`src/rtl/truth_table_scanner_pkg.sv`:
```
// truth_table_scanner_pkg: shared FSM encoding and default scan parameters
package truth_table_scanner_pkg;
  typedef enum logic [1:0] {
    IDLE = 2'b00,
    WAIT = 2'b01,
    DONE = 2'b10
  } state_e;
  localparam int N_IN_DEF = 4;
  localparam int SETTLE_DEF = 2;
endpackage

```
`src/rtl/truth_table_scanner_settle_timer.sv`:
```
// truth_table_scanner_settle_timer: loadable 4-bit down-counter with zero flag
//   clk, rst_n    : clock, async active-low reset
//   load_i        : load load_value_i this edge (wins over decrement)
//   load_value_i  : value to load
//   zero_o        : count is zero; counter rests at zero
module truth_table_scanner_settle_timer
  import truth_table_scanner_pkg::*;
(
  input  logic       clk,
  input  logic       rst_n,
  input  logic       load_i,
  input  logic [3:0] load_value_i,
  output logic       zero_o
);
  logic [3:0] cnt_q, cnt_d;
  assign zero_o = cnt_q == 4'd0;
  always_comb cnt_d = load_i ? load_value_i : zero_o ? cnt_q : cnt_q - 4'd1;
  always_ff @(posedge clk or negedge rst_n)
    if (!rst_n) cnt_q <= 4'd0;
    else cnt_q <= cnt_d;
endmodule

```
`src/rtl/truth_table_scanner.sv`:
```
// truth_table_scanner: walks all input vectors of an external circuit and records its truth table
//   clk, rst_n : clock, async active-low reset
//   start_i    : request a scan (accepted only in IDLE)
//   abcd_o     : vector driven to the circuit, MSB = A
//   f_i        : circuit output for abcd_o
//   busy_o     : scan in progress
//   done_o     : one-cycle pulse, table_o/ones_o valid
//   table_o    : bit i = F(i)
//   ones_o     : number of set bits in table_o
module truth_table_scanner
  import truth_table_scanner_pkg::*;
#(
  parameter int N_IN = N_IN_DEF,
  parameter int SETTLE = SETTLE_DEF
) (
  input  logic                   clk,
  input  logic                   rst_n,
  input  logic                   start_i,
  output logic [N_IN-1:0]        abcd_o,
  input  logic                   f_i,
  output logic                   busy_o,
  output logic                   done_o,
  output logic [(1<<N_IN)-1:0]   table_o,
  output logic [N_IN:0]          ones_o
);
  state_e state_q, state_d;
  logic [N_IN-1:0] abcd_q, abcd_d;
  logic [(1<<N_IN)-1:0] table_q, table_d;
  logic [N_IN:0] ones_q, ones_d;
  logic busy_q, busy_d, done_q, done_d;
  logic load, zero;
  truth_table_scanner_settle_timer u_timer (
    .clk          (clk),
    .rst_n        (rst_n),
    .load_i       (load),
    .load_value_i (4'(SETTLE)),
    .zero_o       (zero)
  );
  always_comb begin
    state_d = state_q;
    abcd_d  = abcd_q;
    table_d = table_q;
    ones_d  = ones_q;
    busy_d  = busy_q;
    done_d  = 1'b0;
    load    = 1'b0;
    case (state_q)
      IDLE: if (start_i) begin
        state_d = WAIT;
        abcd_d  = '0;
        table_d = '0;
        ones_d  = '0;
        busy_d  = 1'b1;
        load    = 1'b1;
      end
      WAIT: if (zero) begin
        table_d[abcd_q] = f_i;
        ones_d = ones_q + (N_IN+1)'(f_i);
        if (abcd_q == {N_IN{1'b1}}) begin
          state_d = DONE;
          busy_d  = 1'b0;
          done_d  = 1'b1;
        end else begin
          abcd_d = abcd_q + N_IN'(1);
          load   = 1'b1;
        end
      end
      DONE: begin
        state_d = IDLE;
        abcd_d  = '0;
      end
      default: state_d = IDLE;
    endcase
  end
  always_ff @(posedge clk or negedge rst_n)
    if (!rst_n) begin
      state_q <= IDLE;
      abcd_q  <= '0;
      table_q <= '0;
      ones_q  <= '0;
      busy_q  <= 1'b0;
      done_q  <= 1'b0;
    end else begin
      state_q <= state_d;
      abcd_q  <= abcd_d;
      table_q <= table_d;
      ones_q  <= ones_d;
      busy_q  <= busy_d;
      done_q  <= done_d;
    end
  assign abcd_o  = abcd_q;
  assign busy_o  = busy_q;
  assign done_o  = done_q;
  assign table_o = table_q;
  assign ones_o  = ones_q;
endmodule

```
`config.mk`:
```
export PLATFORM = ihp-sg13g2
export DESIGN_NAME = truth_table_scanner
export DESIGN_NICKNAME = d
export VERILOG_FILES = /design/src/rtl/truth_table_scanner_pkg.sv /design/src/rtl/truth_table_scanner_settle_timer.sv /design/src/rtl/truth_table_scanner.sv
export SDC_FILE = /design/constraint.sdc
export NUM_CORES = 1
export LEC_CHECK = 0
export ABC_AREA = 1
export BUFFER_PORTS_ARGS = -buffer_cell sg13g2_buf_1
export CAP_MARGIN = 20
export CELL_PAD_IN_SITES_DETAIL_PLACEMENT = 0
export CELL_PAD_IN_SITES_GLOBAL_PLACEMENT = 1
export CORE_ASPECT_RATIO = 1.75
export CORE_MARGIN = 30
export CORE_UTILIZATION = 39
export DETAILED_ROUTE_END_ITERATION = 12
export GPL_TIMING_DRIVEN = 0
export PLACE_DENSITY = 0.87
export SLEW_MARGIN = 20
export SYNTH_ARGS = -nofsm -noshare
export SYNTH_HDL_FRONTEND = slang
export SYNTH_SLANG_ARGS = --single-unit
```
`constraint.sdc`:
```
create_clock -name clk -period 0.9 [get_ports clk]
set_input_delay 0.045 -clock clk [delete_from_list [all_inputs] [get_ports clk]]
set_output_delay 0.045 -clock clk [all_outputs]
set_load 0.05 [all_outputs]
```
======== Yosys cells after proc, flatten, opt, wreduce, memory -nomap -nowiden ========
Cells that the tools add are included.
word-level totals
  flip-flop bits (word level) ............. 33
  latch bits .............................. 0
  bits in writable memories ............... 0
  bits in read-only memories .............. 0
  bits of input ports ..................... 4
  output and inout bits ................... 27
  word-level logic and storage cells ...... 59
  memories kept ........................... 0
cells by class
  add/subtract/negate cells ............... 3
  multipliers ............................. 0
  div/mod/pow operators ................... 0
  $lt $le $gt $ge ......................... 2
  eq/ne operators ......................... 8
  shift-type cells ........................ 0
  multiplexer cells ....................... 30
  bitwise operators ....................... 0
  reduce and logical (&&, ||, !) cells .... 9
operators by type and width
  operator                                                                             number
  16-bit two-way mux                                                                   2
  16-bit case mux with 2 select lines                                                  1
  4-bit two-way mux                                                                    5
  16-bit bitwise mux                                                                   1
  4-bit case mux with 3 select lines                                                   1
  1-bit two-way mux                                                                    10
  5-bit two-way mux                                                                    2
  5-bit case mux with 2 select lines                                                   1
  4-bit AND reduction                                                                  2
  2-bit two-way mux                                                                    3
  2-bit != test, second input constant                                                 3
  3-bit AND reduction                                                                  2
  5-bit by 1-bit adder with 5-bit output                                               1
  4-bit by 5-bit less-than comparator with 1-bit output, second input constant         1
  4-bit by 1-bit adder with 4-bit output, second input constant                        1
  1-bit demux with 4-bit select                                                        1
  4-bit == test, second input constant                                                 1
  4-bit by 1-bit greater-or-equal comparator with 1-bit output, second input constant  1
  4-bit zero test                                                                      1
  2-bit by 1-bit != test with 1-bit output, second input constant                      2
  1-bit case mux with 2 select lines                                                   2
  2-bit case mux with 2 select lines                                                   1
  4-bit by 1-bit subtractor with 4-bit output, second input constant                   1
  3-bit nonzero test                                                                   1
  other kinds (5)                                                                      5

======== Longest topological paths before layout ========
Gate-level depths: netlist of run 1.
  depth in word-level cells ............... 7
  gate-level depth with buffers ........... 9
  depth with buffers taken out ............ 8

======== Hierarchy ========
From an unflattened synthesis of run 1, not the netlist that was laid out.
unflattened totals
  cell total of the unflattened synthesis .. 223
  area total of the unflattened synthesis .. 3108.1 sq um
modules (own cells, without submodules)
  module                            instances  cells each  area an instance (sq um)  sequential area each (sq um)
  truth_table_scanner               1          196         2732.5                    1420.7
  truth_table_scanner_settle_timer  1          27          375.6                     196.0

======== Least setup slack after synthesis of run 1 ========
OpenSTA, ideal clock, no wires.
  path kind ............................... register to register
  start ................................... reg abcd_q[0], in the netlist abcd_o[0]
  end ..................................... reg abcd_q[2], in the netlist abcd_o[2]
  setup time .............................. 0.119 ns
  arrival ................................. 0.927 ns
  data required time ...................... 0.781 ns
  path slack .............................. -0.146 ns
  stages on the path, launching flop included .. 7
  buffers on the path ..................... 0
  period minus slack after synthesis ...... 1.046 ns
  path through ............................ dfrbpq_1 > nand2_1 > nor2_1 > o21ai_1 > nand2_1 > nand2_1 > nand2_1
on the way
  word-level cells in the longest chain between the ends .. 4
  elaborated cells between the ends (all ways) .. 7
  classes of those cells .................. 1 x add/sub; 2 x eq/ne; 3 x mux; 1 x reduce/logical
ends and longest elaborated chain
  item                                    line                       RTL
  start, declared                         truth_table_scanner.sv:27  logic [N_IN-1:0] abcd_q, abcd_d;
  start signal, assigned                  truth_table_scanner.sv:78  abcd_q <= '0;
  start signal, assigned                  truth_table_scanner.sv:85  abcd_q <= abcd_d;
  4-bit by 1-bit adder with 4-bit output  truth_table_scanner.sv:64  abcd_d = abcd_q + N_IN'(1);
  4-bit two-way mux                       truth_table_scanner.sv:59  if (abcd_q == {N_IN{1'b1}}) begin
  4-bit two-way mux                       truth_table_scanner.sv:56  WAIT: if (zero) begin
  4-bit case mux with 3 select lines      truth_table_scanner.sv:47  case (state_q)
Several ways; a longest one is shown, not always the timed one. The select of a mux whose other input is x is not followed.
A chain may end at the register's enable or synchronous reset.

======== Worst setup path in the final report of run 1 ========
  start ................................... reg u_timer.cnt_q[1]
  end ..................................... reg u_timer.cnt_q[3]
on the way
  word-level cells in the longest chain between the ends .. 4
  elaborated cells between the ends (all ways) .. 7
  classes of those cells .................. 1 x add/sub; 1 x eq/ne; 4 x mux; 1 x reduce/logical
ends and longest elaborated chain
  item                                                                                                 line                                    RTL
  start, declared                                                                                      truth_table_scanner_settle_timer.sv:15  logic [3:0] cnt_q, cnt_d;
  start signal, assigned                                                                               truth_table_scanner_settle_timer.sv:20  else cnt_q <= cnt_d;
  parallel branches: the longest is 4 deep, another holds 4-bit by 1-bit subtractor with 4-bit output  --
Parallel ways; which one is timed is not known. The select of a mux whose other input is x is not followed.

==> impl_metrics.env, run 1 <==
export IMPL_outcome="complete, but fails checks"
export IMPL_violations="negative setup slack"
export IMPL_top_usage_layer="Metal2"
export IMPL_cp_arrival_ps=1210
export IMPL_rsz0062_at_grt="true"
export IMPL_rows=32
export IMPL_p_leak_uw=0.270
export IMPL_max_stage_delay_ps=200
export IMPL_clock_sinks=33
export IMPL_io_buffers=30
export IMPL_synth_seq_cells=33
export IMPL_end_kind="flip-flop"
export IMPL_critPathMaxFanout=3
export IMPL_slew_headroom_pct=88.7
export IMPL_synth_flop_cell="dfrbpq_1"
export IMPL_design_area_sq_um=4540
export IMPL_setup_ws_ps=-190
export IMPL_holdBufCountCts=0
export IMPL_fin_crit_sh_pct=121
export IMPL_cts_max_path_buffers=2
export IMPL_seq_area_frac_synth_pct=48.8
export IMPL_overflow=0
export IMPL_min_path_type="input pin to flip-flop"
export IMPL_finalNetCount=353
export IMPL_p_per_area_nw_per_um2=740
export IMPL_grt_pass1_vias=1720
export IMPL_grt_max_degree=9
export IMPL_use_metal2_pct=13.2
export IMPL_synth_nets=255
export IMPL_drv_slew=0
export IMPL_fmax_ghz=0.918
export IMPL_clk_latency_ps=230
export IMPL_setup_viol=28
export IMPL_avgSynthCellArea_sq_um=13.2
export IMPL_dr_pass1_iters=4
export IMPL_regArea_sq_um=1630
export IMPL_cts_root_buf="buf_4"
export IMPL_crit_buf_inv=9
export IMPL_start_util_pct=39.6
export IMPL_grtUsageTotal_pct=4.47
export IMPL_syn2layout_area_growth_pct=36.9
export IMPL_route_vias_total=1908
export IMPL_synth_distinct_cells=16
export IMPL_synth_warnings=1
export IMPL_drv_fanout=0
export IMPL_hold_viol=0
export IMPL_dp_hpwl_microns=5330
export IMPL_drc=0
export IMPL_avgRoutedWirePerCell_microns=21.5
export IMPL_antenna_cells=0
export IMPL_die_height_microns=182
export IMPL_die_x_microns=130
export IMPL_htree_levels=3
export IMPL_synth_cells=251
export IMPL_cts_buffers=9
export IMPL_drt_iter0_markers=120
export IMPL_ant_nets=0
export IMPL_antenna_found_initial=0
export IMPL_peakVddDrop_mv=13.2
export IMPL_crit_top_cell="buf_1"
export IMPL_r2r_slack_ps=-190
export IMPL_core_sq_um=8360
export IMPL_crit_chain="nor3_2, buf_1, buf_1, buf_1, buf_1, buf_1, buf_1, buf_1, buf_1, buf_1, nor3_1"
export IMPL_num_fill_cells=478
export IMPL_start_kind="flip-flop"
export IMPL_use_metal3_pct=5.50
export IMPL_crit_required_ps=1020
export IMPL_cap_violations=0
export IMPL_post_route_min_period_ps=1090
export IMPL_top_level_ports=31
export IMPL_path_class="flip-flop to flip-flop"
export IMPL_nWellTaps=0
export IMPL_synth_area_sq_um=3310
export IMPL_viasPerCell=5.39
export IMPL_place_area_sq_um=3650
export IMPL_die_area_sq_um=23600
export IMPL_clk_pin_slew_worst_paths_ps=40
export IMPL_use_metal4_pct=0.233
export IMPL_p_total_uw=3360
export IMPL_worst_slew_pin_slew_ps=284
export IMPL_drive_gt1_share_pct=19.5
export IMPL_crit_path_top_delay_cell="dfrbpq_2"
export IMPL_multi_input_area_sq_um=1490
export IMPL_cts_tree="done"
export IMPL_finalClockSkew_ps=6.57
export IMPL_detail_route_wirelength_microns=7630
export IMPL_path_delay_family="buffers and inverters"
export IMPL_gp_congestion=0.485
export IMPL_grt_pass1_wl_microns=11400
## tightest hold or removal path, stage by stage
cell and delay (ps):
buf_1 70, nand3_1 100, nand2_1 70
## cell type report
class                           count  area share, %
Inverter                           35           4.56
Timing Repair Buffer               90           20.8
Clock buffer                        9           2.88
Clock inverter                      7          0.840
Multi-Input combinational cell    176           32.8
Buffer                              4           2.20
Sequential cell                    33           36.0
## worst paths after layout
path,end,startpoint,cells after the start
setup / recovery,u_timer.cnt_q[3]$_DFFE_PN0P_,u_timer.cnt_q[1]$_DFFE_PN0P_,11
hold / removal,busy_o$_DFFE_PN0P_,start_i,3
setup reg to reg,u_timer.cnt_q[3]$_DFFE_PN0P_,u_timer.cnt_q[1]$_DFFE_PN0P_,11
hold reg to reg,busy_o$_DFFE_PN0P_,busy_o$_DFFE_PN0P_,2
max in group asynchronous,state_q[0]$_DFFE_PN0P_,rst_n,3
min in group asynchronous,table_o[5]$_DFFE_PN0P_,rst_n,2
## where the power goes
part           switching [uW]  internal (uW)
logic                     319            117
clock network             389            389
registers                64.5           2080
## flip-flops by register name (all words and copies together) (netlist names)
register,count
ones_o,5
busy_o,1
abcd_o,4
table_o,16
u_timer.cnt_q,4
state_q,2
done_o,1
## cell usage in the layout (no fill, tap or decap)
master | netlist | final
nand2_1 | 109 | 95
inv_2 | 2 | 3
nor3_2 | 0 | 3
nand3_1 | 32 | 32
dfrbpq_1 | 33 | 24
inv_1 | 33 | 37
dfrbpq_2 | 0 | 9
nor3_1 | 7 | 4
nor2_1 | 14 | 7
nand2_2 | 1 | 15
nor2b_1 | 3 | 3
buf_1 | 1 | 76
o21ai_1 | 1 | 1
buf_4 | 0 | 9
inv_4 | 0 | 2
a21oi_1 | 6 | 5
nor2_2 | 2 | 9
buf_2 | 2 | 6
buf_16 | 0 | 7
xnor2_1 | 1 | 1
buf_8 | 4 | 5
a21oi_2 | 0 | 1
## what timing repair did
action | 4_1_cts | 5_1_grt
setup buffers | 30 | 32
resized for setup | 50 | 20
hold endpoints to repair | 0 | 0
pin swaps | 31 | 13
endpoints found under the setup margin | 33 | 30
## metal layers
layer	up-vias	wire, microns
Metal1	998	-
Metal2	826	4430
Metal3	84	2720
Metal4	0	480
Metal5	-	0
## synthesized netlist by cell type (2+ instances only)
master | count | share of area (%)
nand2_1 | 109 | 24
dfrbpq_1 | 33 | 49
inv_1 | 33 | 5.4
nand3_1 | 32 | 8.8
nor2_1 | 14 | 3.1
nor3_1 | 7 | 1.9
a21oi_1 | 6 | 1.6
buf_8 | 4 | 2.8
nor2b_1 | 3 | 0.82
buf_2 | 2 | 0.55
inv_2 | 2 | 0.44
nor2_2 | 2 | 0.66
## cell families (layout without fill, tap and decap cells)
logic type	Yosys count	count (layout)	share of synthesized area [%]
flops	33	33	48.8
simple gates	168	168	39.4
compound gates	7	7	1.92
xor+xnor	1	1	0.438
buf+inv	42	145	9.47
## through the flow
step / instances / hold WS (ps) / util [%] / worst slack [ps] / setup TNS [ps]
after floorplan: 251 / 142 / - / -52.5 / -1090
after global placement: 281 / 271 / 42.5 / -270 / -12320
after detailed placement: 294 / 275 / 43.6 / -840 / -18570
after CTS: 333 / 85.6 / 52.2 / -191 / -3950
after global routing: 354 / 97.1 / 54.3 / -270 / -6000
final: 354 / 97.0 / 54.3 / -190 / -3780
Power figures use the tool's default switching activity.
==> inputs of run 2 (changes only) <==
- CORE_UTILIZATION: 39 -> 40
- CTS_BUF_LIST: default -> sg13g2_buf_4
- PLACE_DENSITY: 0.87 -> 0.89
- SYNTH_HIERARCHICAL: default -> 1
==> run 2 against run 1 <==
Highest routed layer unchanged. Power rose by 100%. Clock-buffer cell count stayed put. Synthesized area down 6.2%. Cell area shrank 13%. Non-clock buffer count is 26 lower. Cell count decreased by 14%. Combinational power increased to 6.9 times the previous value. The flow still finishes with violations (negative setup slack). Register-to-register slack about the same. Critical endpoint is now u_timer/cnt_q[1]$_DFFE_PN0P_. Sequential power rose by 38%. Utilization fell by 1.5 points. Synthesized cell count decreased by 11%. Critical path depth decreased by 2.
==> impl_metrics.env, run 2 <==
export IMPL_outcome="complete, but fails checks"
export IMPL_violations="negative setup slack"
export IMPL_clk_pin_slew_worst_paths_ps=40
export IMPL_synth_seq_cells=33
export IMPL_placedCellCount=264
export IMPL_die_x_microns=127
export IMPL_crit_required_ps=1010
export IMPL_io_buffers=30
export IMPL_avgSynthCellArea_sq_um=13.9
export IMPL_drv_fanout=0
export IMPL_start_kind="flip-flop"
export IMPL_synth_flop_cell="dfrbpq_1"
export IMPL_drt_iter0_markers=82
export IMPL_core_sq_um=7510
export IMPL_largest_register_ffs=16
export IMPL_synth_compound_area_share_pct=12.4
export IMPL_viasPerCell=5.27
export IMPL_rsz0062_at_grt="true"
export IMPL_reg2reg_depth=9
export IMPL_seq_area_frac_synth_pct=52.0
export IMPL_grtUsageTotal_pct=4.21
export IMPL_grt_max_degree=9
export IMPL_design_area_sq_um=3970
export IMPL_cts_max_path_buffers=2
export IMPL_regArea_sq_um=1630
export IMPL_multi_input_area_sq_um=1340
export IMPL_synth_area_leaders="dfrbpq_1 (52%), nand2_1 (10%), nor2_1 (10%)"
export IMPL_place_area_sq_um=3450
export IMPL_reg2reg_from="u_timer/cnt_q[0]$_DFFE_PN0P_"
export IMPL_htree_levels=3
export IMPL_path_class="flip-flop to flip-flop"
export IMPL_clk_latency_ps=220
export IMPL_ys_top_cells_by_count="nand2_1 (44), nor2_1 (44), dfrbpq_1 (33)"
export IMPL_drv_slew=0
export IMPL_worst_slew_pin_slew_ps=246
export IMPL_cp_arrival_ps=1190
export IMPL_synth_comb_area_leader="simple AND/OR/NAND/NOR gates"
export IMPL_syn2layout_area_growth_pct=27.6
export IMPL_yosys_mux_area_fraction_pct=0
export IMPL_route_metal4_wl_microns=60
export IMPL_top_level_ports=31
export IMPL_antenna_cells=0
export IMPL_stdcell_count=305
export IMPL_detail_route_wirelength_microns=6570
export IMPL_nWellTaps=0
export IMPL_dr_pass1_iters=4
export IMPL_hold_path_startpoint="f_i"
export IMPL_holdWs_ps=46.3
export IMPL_dp_hpwl_microns=4940
export IMPL_synth_distinct_cells=23
export IMPL_synth_area_sq_um=3110
export IMPL_cts_root_buf="buf_4"
export IMPL_ant_nets=0
export IMPL_synth_xor_area_share_pct=0
export IMPL_synth_cells=223
export IMPL_cts_tree="done"
export IMPL_fmax_ghz=0.926
export IMPL_post_route_min_period_ps=1080
export IMPL_synthSimpleGateAreaFrac_pct=28.4
export IMPL_holdPathStages=3
export IMPL_critPathMaxFanout=5
export IMPL_crit_start="u_timer/cnt_q[0]$_DFFE_PN0P_"
export IMPL_gp_congestion=0.475
export IMPL_drc=0
export IMPL_hold_viol=0
export IMPL_rows=30
export IMPL_grt_pass1_vias=1514
export IMPL_p_per_area_nw_per_um2=1690
export IMPL_slew_headroom_pct=90.2
export IMPL_synth_warnings=4
export IMPL_synth_top_area_share_pct=52.0
export IMPL_min_path_type="input pin to flip-flop"
export IMPL_setup_ws_ps=-180
export IMPL_finalClockSkew_ps=4.11
export IMPL_drive_gt1_share_pct=19.3
export IMPL_dr_wl_metal3_microns=2500
export IMPL_die_height_microns=177
export IMPL_metal2_length_microns=4010
export IMPL_post_route_util_pct=52.8
export IMPL_peakVddDrop_mv=10.3
export IMPL_avgRoutedWirePerCell_microns=21.5
export IMPL_layout_commonest_cell="buf_1"
export IMPL_die_area_sq_um=22400
export IMPL_fin_crit_sh_pct=120
export IMPL_finalNetCount=304
export IMPL_antenna_found_initial=0
export IMPL_p_total_uw=6700
export IMPL_clock_sinks=33
export IMPL_grt_pass1_wl_microns=10100
export IMPL_num_fill_cells=472
export IMPL_start_util_pct=41.4
export IMPL_overflow=0
export IMPL_yosysTopAreaCell="dfrbpq_1"
export IMPL_cts_buffers=9
export IMPL_setup_viol=31
export IMPL_route_vias_total=1607
export IMPL_p_leak_uw=0.233
export IMPL_final_cell_mix="buf_1 (57), nor2_1 (40), nand2_1 (37), o21ai_1 (32), inv_1 (30)"
export IMPL_cap_violations=0
export IMPL_end_kind="flip-flop"
run 2: stage by stage:
step / setup TNS (ps) / setup WS [ps]
2_1_floorplan: -2970 / -166
3_3_place_gp: -14350 / -333
3_5_place_dp: -11770 / -500
4_1_cts: -4810 / -200
5_1_grt: -7080 / -262
6_report: -4270 / -180
run 2: layout make-up:
| class | instances | share of cell area, % |
|---|---|---|
| Buffer | 4 | 1.42 |
| Timing Repair Buffer | 64 | 14.2 |
| Inverter | 29 | 4.44 |
| Tie cell | 4 | 0.732 |
| Clock buffer | 9 | 3.29 |
| Sequential cell | 33 | 41.2 |
| Clock inverter | 7 | 0.961 |
| Multi-Input combinational cell | 155 | 33.8 |
run 2: metal layers:
layer / global-route usage, % / share of wire, % / vias to the layer above
Metal4: 0 / 0.91 / 0
Metal5: 0 / 0 / -
Metal3: 5.44 / 38 / 19
Metal2: 12.2 / 61 / 700
Metal1: - / - / 888
run 2: report_power, final:
part | total, uW | switching [uW] | internal (uW)
Clock | 755 | 366 | 389
Sequential | 2950 | 221 | 2730
Combinational | 3000 | 1940 | 1060
Total | 6700 | 2520 | 4180
run 2: worst paths after layout:
path	slack [ps]	end
max	-180	u_timer/cnt_q[1]$_DFFE_PN0P_
min	50	ones_o[0]$_DFFE_PN0P_
max reg2reg	-180	u_timer/cnt_q[1]$_DFFE_PN0P_
min reg2reg	290	table_o[11]$_DFFE_PN0P_
max in group asynchronous	140	ones_o[0]$_DFFE_PN0P_
min in group asynchronous	180	u_timer/cnt_q[3]$_DFFE_PN0P_
run 2: critical path: stages, from the launching register on:
cell      delay [ps]
dfrbpq_2         190
nor2_2            60
nand3_1          120
inv_2             60
nand2_2           70
o21ai_1          180
inv_2             90
buf_1             80
o21ai_1           40
a21oi_1           70
run 2: timing repair:
item | 4_1_cts | 5_1_grt
pin swaps | 14 | 5
setup buffers | 20 | 6
resized for setup | 28 | 6
hold buffers | 0 | 0
setup endpoints to repair | 31 | 31
run 2: cells by family after synthesis:
logic type,after synthesis
other cells,2
compound gates,42
simple gates,113
flops,33
buf+inv,33
==> inputs of run 3 (changes only) <==
- BUFFER_PORTS_ARGS: -buffer_cell sg13g2_buf_1 -> default
- CORE_UTILIZATION: 40 -> 44
- DONT_BUFFER_PORTS: default -> 1
==> run 3 against run 2 <==
The run ends with max-fanout violations, negative setup slack unresolved. Routed wire length shrank 1.3%. Global-route usage up 0.10 points. Register-to-register slack got worse by 40 ps. Clock skew is 1.4 ps lower. Sequential share of layout area rose by 0.77 points. Hold slack lost 38 ps. Non-clock buffer count shrank 28.
==> impl_metrics.env, run 3 (synthesis gave the netlist of run 2 again) <==
export IMPL_top_layer_used="Metal4"
export IMPL_cts_buffers=9
export IMPL_viasPerCell=5.73
export IMPL_grt_max_degree=34
export IMPL_layout_commonest_cell="nor2_1"
export IMPL_end_kind="flip-flop"
export IMPL_die_x_microns=124
export IMPL_largest_register_ffs=16
export IMPL_dr_pass1_iters=4
export IMPL_final_cell_mix="nor2_1 (37), o21ai_1 (32), inv_1 (29), nand2_1 (26), dfrbpq_1 (24)"
export IMPL_drive_gt1_share_pct=28.9
export IMPL_crit_required_ps=1010
export IMPL_finalClockSkew_ps=2.72
export IMPL_hold_path_startpoint="f_i"
export IMPL_htree_levels=3
export IMPL_die_height_microns=171
export IMPL_rows=29
export IMPL_sw_frac_of_total_pct=37.9
export IMPL_p_leak_uw=0.209
export IMPL_syn2layout_area_growth_pct=25.3
export IMPL_critPathMaxFanout=6
export IMPL_place_area_sq_um=3200
export IMPL_slew_headroom_pct=88.9
export IMPL_start_util_pct=45.1
export IMPL_dpl_worst_slack_ps=-516
export IMPL_core_sq_um=6890
export IMPL_num_fill_cells=392
export IMPL_cts_tree="done"
export IMPL_worst_slew_pin_slew_ps=278
export IMPL_hold_viol=0
export IMPL_violations="max-fanout violations, negative setup slack"
export IMPL_route_vias_total=1587
export IMPL_fin_crit_sh_pct=124
export IMPL_drc=0
export IMPL_detail_route_wirelength_microns=6490
export IMPL_io_buffers=0
export IMPL_rr_endpoint="ones_o[3]$_DFFE_PN0P_"
export IMPL_finalNetCount=276
export IMPL_p_total_uw=6620
export IMPL_post_route_min_period_ps=1120
export IMPL_cts_max_path_buffers=2
export IMPL_overflow=0
export IMPL_nWellTaps=0
export IMPL_drt_iter0_markers=122
export IMPL_min_path_type="input pin to flip-flop"
export IMPL_r2r_slack_ps=-220
export IMPL_p_comb_share_pct=33.2
export IMPL_antenna_cells=0
export IMPL_p_clk_share_pct=11.2
export IMPL_setup_viol=31
export IMPL_clk_pin_slew_worst_paths_ps=40
export IMPL_sequentialPowerShare_pct=55.6
export IMPL_p_int_uw=4110
export IMPL_top_level_ports=31
export IMPL_metal2_length_microns=3700
export IMPL_holdWs_ps=8.47
export IMPL_cts_root_buf="buf_4"
export IMPL_clock_sinks=33
export IMPL_grt_pass1_wl_microns=9750
export IMPL_peakVddDrop_mv=18.0
export IMPL_holdPathStages=3
export IMPL_route_metal4_wl_microns=342
export IMPL_path_class="flip-flop to flip-flop"
export IMPL_avgRoutedWirePerCell_microns=23.4
export IMPL_fmax_ghz=0.892
export IMPL_hold_end="ones_o[0]$_DFFE_PN0P_"
export IMPL_grt_pass1_vias=1430
export IMPL_drv_fanout=1
export IMPL_setup_ws_ps=-220
export IMPL_grtUsageTotal_pct=4.31
export IMPL_design_area_sq_um=3890
export IMPL_finalSetupTns_ps=-5040
export IMPL_cp_arrival_ps=1230
export IMPL_clk_latency_ps=220
export IMPL_outcome="complete, but fails checks"
export IMPL_ant_nets=0
export IMPL_dr_wl_metal3_microns=2440
export IMPL_p_per_area_nw_per_um2=1700
export IMPL_start_kind="flip-flop"
export IMPL_die_area_sq_um=21100
export IMPL_reg2reg_depth=10
export IMPL_rsz0062_at_grt="true"
export IMPL_drv_slew=0
export IMPL_antenna_found_initial=0
export IMPL_gp_congestion=0.487
export IMPL_dp_hpwl_microns=4570
export IMPL_p_switching_uw=2510
export IMPL_reg2reg_from="u_timer/cnt_q[0]$_DFFE_PN0P_"
export IMPL_cap_violations=0
-- run 3: stage by stage --
stage / util [%] / std cells
CTS: 53.1 / 265
finish: 56.5 / 277
global route: 56.5 / 277
floorplan: - / 225
detailed placement: 46.4 / 229
global placement: 46.0 / 225
-- run 3: repair_timing --
item	CTS	global route
resized for setup	31	26
setup buffers	20	11
hold buffers	1	1
pin swaps	10	11
hold endpoints to repair	36	34
endpoints found under the setup margin	32	32
-- run 3: metal layers --
metal / vias up / global-route usage (%)
Metal2: 711 / 12.4
Metal3: 46 / 5.76
Metal4: 0 / 0
Metal5: - / 0
Metal1: 830 / -
-- run 3: worst max path at each step --
stage / depth (start not counted) / slack [ps] / start / to
2_1_floorplan: 8 / -170 / u_timer/cnt_q[1]$_DFFE_PN0P_ / u_timer/cnt_q[2]$_DFFE_PN0P_
3_3_place_gp: 8 / -350 / u_timer/cnt_q[0]$_DFFE_PN0P_ / u_timer/cnt_q[2]$_DFFE_PN0P_
3_5_place_dp: 9 / -520 / u_timer/cnt_q[0]$_DFFE_PN0P_ / table_o[3]$_DFFE_PN0P_
4_1_cts: 10 / -190 / u_timer/cnt_q[0]$_DFFE_PN0P_ / table_o[3]$_DFFE_PN0P_
5_1_grt: 10 / -270 / u_timer/cnt_q[0]$_DFFE_PN0P_ / ones_o[3]$_DFFE_PN0P_
6_report: 10 / -220 / u_timer/cnt_q[0]$_DFFE_PN0P_ / ones_o[3]$_DFFE_PN0P_
-- run 3: critical path: stages (launching register included) --
cell and delay, ps:
dfrbpq_2 190, nor2_2 70, nand3_1 110, inv_2 60
inv_1 70, nor2_2 80, nor2_2 60, buf_1 100
buf_8 90, o21ai_1 80, and2_1 100
-- run 3: cell type report --
type | count | area (sq um) | share of cell area [%]
timing repair buffer | 36 | 423 | 10.9
clock buffer | 9 | 131 | 3.36
clock inverter | 7 | 38.1 | 0.979
inverter | 29 | 178 | 4.57
multi-input combinational | 155 | 1390 | 35.7
buffer | 4 | 70.8 | 1.82
tie | 4 | 29.0 | 0.746
sequential | 33 | 1630 | 41.9
-- run 3: power groups by stage --
stage	logic (uW)	clock network (uW)	registers [uW]
after floorplan	1210	0	3580
after global placement	1470	0	3720
after detailed placement	1520	0	3730
after CTS	1890	766	3710
after global routing	2420	836	3760
final	2200	743	3680
